$ cat src/rtl/wb_regfile.sv
// ---------------------------------------------------------------------------
// wb_regfile
//
// Register file fed by the write-back stage.
//   - 32 x 32-bit general purpose registers; register 0 reads as zero and
//     ignores writes.
//   - HI/LO pair written together.
//   - Free-running counter of committed GPR writes, wrapping at 2^32.
//   - Two independent combinational read ports with a same-cycle bypass of
//     the write-back data, so a consumer reading the register being written
//     this cycle sees the new value.
//
// Ports
//   clk       in   1   clock, all state updates on rising edge
//   rst       in   1   asynchronous reset, active low (0 = in reset)
//   wb_wd     in   5   GPR write address
//   wb_wreg   in   1   GPR write enable
//   wb_wdata  in  32   GPR write data
//   wb_hi     in  32   HI write data
//   wb_lo     in  32   LO write data
//   wb_whilo  in   1   HI/LO write enable
//   re1       in   1   read port 1 enable
//   raddr1    in   5   read port 1 address
//   rdata1    out 32   read port 1 data
//   re2       in   1   read port 2 enable
//   raddr2    in   5   read port 2 address
//   rdata2    out 32   read port 2 data
//   hi_o      out 32   HI value, bypassed from wb_hi while being written
//   lo_o      out 32   LO value, bypassed from wb_lo while being written
//   wb_cnt    out 32   number of committed GPR writes
// ---------------------------------------------------------------------------
module wb_regfile #(
    parameter int DATA_W = 32
) (
    input  logic              clk,
    input  logic              rst,
    input  logic [4:0]        wb_wd,
    input  logic              wb_wreg,
    input  logic [DATA_W-1:0] wb_wdata,
    input  logic [DATA_W-1:0] wb_hi,
    input  logic [DATA_W-1:0] wb_lo,
    input  logic              wb_whilo,
    input  logic              re1,
    input  logic [4:0]        raddr1,
    output logic [DATA_W-1:0] rdata1,
    input  logic              re2,
    input  logic [4:0]        raddr2,
    output logic [DATA_W-1:0] rdata2,
    output logic [DATA_W-1:0] hi_o,
    output logic [DATA_W-1:0] lo_o,
    output logic [DATA_W-1:0] wb_cnt
);

    logic [DATA_W-1:0] gpr_q [32];
    logic [DATA_W-1:0] hi_q;
    logic [DATA_W-1:0] lo_q;
    logic [DATA_W-1:0] cnt_q;

    // A GPR write only commits for a non-zero destination.
    logic gpr_wr;
    assign gpr_wr = wb_wreg && (wb_wd != 5'd0);

    // Read port selection: reset, disabled port and register 0 all yield
    // zero; otherwise the in-flight write-back data wins over the array.
    function automatic logic [DATA_W-1:0] read_sel(
        input logic              rst_n_v,
        input logic              en,
        input logic [4:0]        addr,
        input logic              byp_hit,
        input logic [DATA_W-1:0] byp_data,
        input logic [DATA_W-1:0] arr_data
    );
        if (!rst_n_v || !en || (addr == 5'd0)) begin
            return '0;
        end
        if (byp_hit) begin
            return byp_data;
        end
        return arr_data;
    endfunction

    // ---- state update (rising edge, async clear) ----
    always_ff @(posedge clk or negedge rst) begin
        if (!rst) begin
            for (int i = 0; i < 32; i++) begin
                gpr_q[i] <= '0;
            end
            hi_q  <= '0;
            lo_q  <= '0;
            cnt_q <= '0;
        end else begin
            if (gpr_wr) begin
                gpr_q[wb_wd] <= wb_wdata;
                cnt_q        <= cnt_q + 1'b1;
            end
            if (wb_whilo) begin
                hi_q <= wb_hi;
                lo_q <= wb_lo;
            end
        end
    end

    // ---- combinational read side ----
    logic byp1;
    logic byp2;

    assign byp1 = wb_wreg && (raddr1 == wb_wd);
    assign byp2 = wb_wreg && (raddr2 == wb_wd);

    assign rdata1 = read_sel(rst, re1, raddr1, byp1, wb_wdata, gpr_q[raddr1]);
    assign rdata2 = read_sel(rst, re2, raddr2, byp2, wb_wdata, gpr_q[raddr2]);

    assign hi_o   = !rst ? '0 : (wb_whilo ? wb_hi : hi_q);
    assign lo_o   = !rst ? '0 : (wb_whilo ? wb_lo : lo_q);

    // Counter is already cleared by the async reset, so no output gating.
    assign wb_cnt = cnt_q;

endmodule

$ cat config.mk
export PLATFORM = ihp-sg13g2
export DESIGN_NAME = wb_regfile
export DESIGN_NICKNAME = d
export VERILOG_FILES = /design/src/rtl/wb_regfile.sv
export SDC_FILE = /design/constraint.sdc
export NUM_CORES = 2
export LEC_CHECK = 0
export BUFFER_PORTS_ARGS = -buffer_cell sg13g2_buf_2
export CAP_MARGIN = 30
export CORE_MARGIN = 30
export CORE_UTILIZATION = 55
export CTS_BUF_LIST = sg13g2_buf_16
export DETAILED_ROUTE_END_ITERATION = 10
export GPL_TIMING_DRIVEN = 0
export PLACE_DENSITY = 0.86
export SLEW_MARGIN = 20
export SYNTH_ARGS = -nofsm -noshare
export SYNTH_HDL_FRONTEND = slang
export SYNTH_SLANG_ARGS = --single-unit
$ cat constraint.sdc
create_clock -name clk -period 2.8 [get_ports clk]
set_input_delay 0.84 -clock clk [delete_from_list [all_inputs] [get_ports clk]]
set_output_delay 0.84 -clock clk [all_outputs]
set_load 0.03 [all_outputs]
==> results.py <==
metrics = {
    "synth": {
        "synth_area_um2": 108000,
        "avgSynthCellArea_um2": 24.7,
        "synth_ff_type": "dfrbpq_1",
        "yosys_warnings": 1,
        "syn_nets": 4497,
        "netlist_top_cells_area": "dfrbpq_1 (49%), mux2_1 (20%), mux4_1 (15%)",
        "synth_most_common_cell": "mux2_1",
        "synth_cell_types": 31,
        "ys_seq_area_frac": 0.493,
        "synth_common_cells": "mux2_1 (1203), dfrbpq_1 (1088), mux4_1 (432)",
        "synthCells": 4380,
        "synth_top_cell_area_share": 0.493,
        "ys_seq_elements": 1088,
        "synth.largest_area_cell": "dfrbpq_1",
    },
    "cts": {
        "clock-sinks": 1088,
        "cts_tree": "built",
        "clkTransAtPathRegs_ps": 20,
        "cts_max_level": 5,
        "worstSkewPairLatency_ps": 480,
        "ctsRootBufferMaster": "buf_16",
        "cts_buffer_depth": 4,
        "cts_buffers": 185,
    },
    "placement": {
        "place_ws_ps": -3280,
        "post-place-cells": 5214,
        "portBuffers": 229,
        "dp_hpwl_um": 312000,
        "placed_area_um2": 115000,
        "gp_routability_congestion": 0.707,
    },
    "floorplanning": {
        "die-area_um2": 253000,
        "nWellTaps": 0,
        "die_y_um": 503,
        "initial_core_util": 0.552,
        "core_area_um2": 196000,
        "row_count": 117,
        "ios": 277,
        "die_x_um": 503,
    },
    "sta": {
        "finalHoldWorstSlack_ps": 270,
        "tightestPinTransition_ps": 636,
        "period_needed_ps": 3910,
        "period_share": 1.40,
        "rsz0062_at_grt": "true",
        "hold_viol_final": 0,
        "setup_tns_ps": -49640,
        "drv_fanout": 1,
        "finClkSkew_ps": 7.93,
        "slew_headroom": 0.746,
        "finalSetupViolCount": 64,
        "finalMaxSlewViolations": 0,
        "layout_setup_ws_ps": -1110,
        "fmax_mhz": 256,
    },
    "pwr": {
        "p_int_mw": 39.4,
        "p_switching_mw": 12.7,
        "p_sw_frac": 0.243,
        "total_power_mw": 52.1,
        "power_frac_comb": 0.180,
        "p_leak_nw": 5230,
        "power_frac_seq": 0.518,
        "p_clk_frac": 0.302,
        "ir_drop_mv": 7.96,
        "powerDensity_nw_per_um2": 368,
    },
    "setup_path": {
        "critPathKind": "in -> out",
        "worstPathArrival_ps": 3070,
        "worstPathBufferInverterCount": 8,
        "slowest_delay_ps": 510,
        "worstPathCellList": "buf_16 > buf_16 > buf_16 > buf_16 > buf_16 > buf_1 > nor2_2 > buf_2 > a221oi_1 > a22oi_1 > nand3_1 > a221oi_1 > buf_2",
        "crit_top_cell": "buf_16",
        "end_kind": "primary output",
        "cp_top_family": "buffers and inverters",
        "crit_fanout": 5,
        "crit_required_ps": 1960,
        "cp_slowest_cell": "a221oi_1",
        "worst_setup_path_start_kind": "input pin",
    },
    "hold_path": {
        "hp-class": "reg -> reg",
    },
    "cells_and_area": {
        "final_cell_area_um2": 142000,
        "nets": 5898,
        "fin_util": 0.723,
        "syn2layout_area_growth_pct": 31.1,
        "drive_gt1_frac": 0.250,
        "layoutNonFillerInstCount": 5791,
    },
    "routing": {
        "routedWlPerCell_um": 92.7,
        "route.detailed.drc": 38,
        "initialDrtViolationCount": 14100,
        "routed_wl_um": 537000,
        "ant_nets": 0,
        "drt_pass1_iterations": 11,
        "vias": 64100,
        "viasPerCell": 11.1,
    },
    "grt": {
        "grt_pass1_wl_um": 619000,
        "antenna_found_initial": 3,
        "grt_max_degree": 17,
        "grt_pass1_vias": 52900,
        "gr-total-overflow": 0,
        "grt.total_usage": 0.236,
    },
    "run": {
        "maxCapViolCount": 0,
    },
    "status": {
        "status": "complete, but fails checks",
        "violations": "DRC, fanout limit, setup timing",
    },
}
## layout by cell type, fill, tap and decap left out, types with 6 or more instances in the layout
cell type,netlist,routed
a21oi_2,0,43
o21ai_1,128,128
a221oi_1,101,101
buf_4,137,153
nor3_1,73,34
and2_1,92,79
inv_2,0,6
nor2b_2,0,8
nand2_1,86,69
buf_16,0,472
nor2b_1,38,30
a21oi_1,69,26
xor2_1,21,21
buf_2,171,340
mux4_1,432,432
xnor2_1,21,21
nand3_1,40,40
nand2b_1,68,63
or2_1,17,17
dfrbpq_1,1088,1088
nor2_2,0,45
nor2_1,176,131
mux2_1,1203,1197
mux2_2,0,6
nor3_2,4,43
or3_1,11,11
nor4_2,2,15
nand2_2,0,17
buf_8,35,275
nand4_1,23,23
inv_1,38,31
and2_2,0,13
a22oi_1,63,63
nand3b_1,9,9
a21o_1,9,6
or4_1,7,7
buf_1,197,707
## what timing repair did
item                                    4_1_cts  5_1_grt
cloned                                        0        0
endpoints found under the setup margin      128      102
hold buffers                                  0        0
setup buffers                               233      184
pin swaps                                   203      212
gates resized for setup                    1346      433
## routing by layer
metal	track usage	wire [um]	up-vias
Metal1	-	-	20600
Metal2	0.441	173000	29400
Metal3	0.331	181000	9507
Metal4	0.164	138000	4591
Metal5	0.0317	45800	-
## area by class of cell
type	count	area, um2
clock buffer	193	8750
sequential	1088	53300
fill	5997	54300
inverter	38	247
antenna	4	21.8
multi-input combinational	2714	49800
timing repair buffer	1234	20700
buffer	520	8920
## kinds of logic after synthesis
kind of cell,after synthesis,share of synthesized area
mux,1635,0.354
flops,1088,0.493
simple gates,667,0.0539
buf+inv,578,0.0555
compound gates,370,0.0375
xor+xnor,42,0.00564
## power by group through the flow
stage	clock network, mW	logic [mW]	registers (mW)
floorplan	0	4.43	25.8
global placement	0	6.14	27.4
detailed placement	0	6.65	26.4
CTS	14.9	7.66	26.3
global route	15.9	9.15	27.0
finish	15.7	9.38	27.0
## state kept, by name, summed over array words and instances (netlist names)
signal,flops
hi_q,32
wb_cnt,32
lo_q,32
gpr_q,992
## final timing paths
path	to	slack, ps	cells after the start	from
max reg2reg	wb_cnt[27]	1270	9	wb_cnt[6]
min	wb_cnt[31]	270	1	wb_cnt[31]
min in group asynchronous	hi_q[21]	820	3	rst
max in group asynchronous	gpr_q[251]	440	7	rst
min reg2reg	wb_cnt[31]	270	1	wb_cnt[31]
max	rdata2[24]	-1110	13	raddr2[0]
No activity file was read; power rests on OpenSTA's default activity.
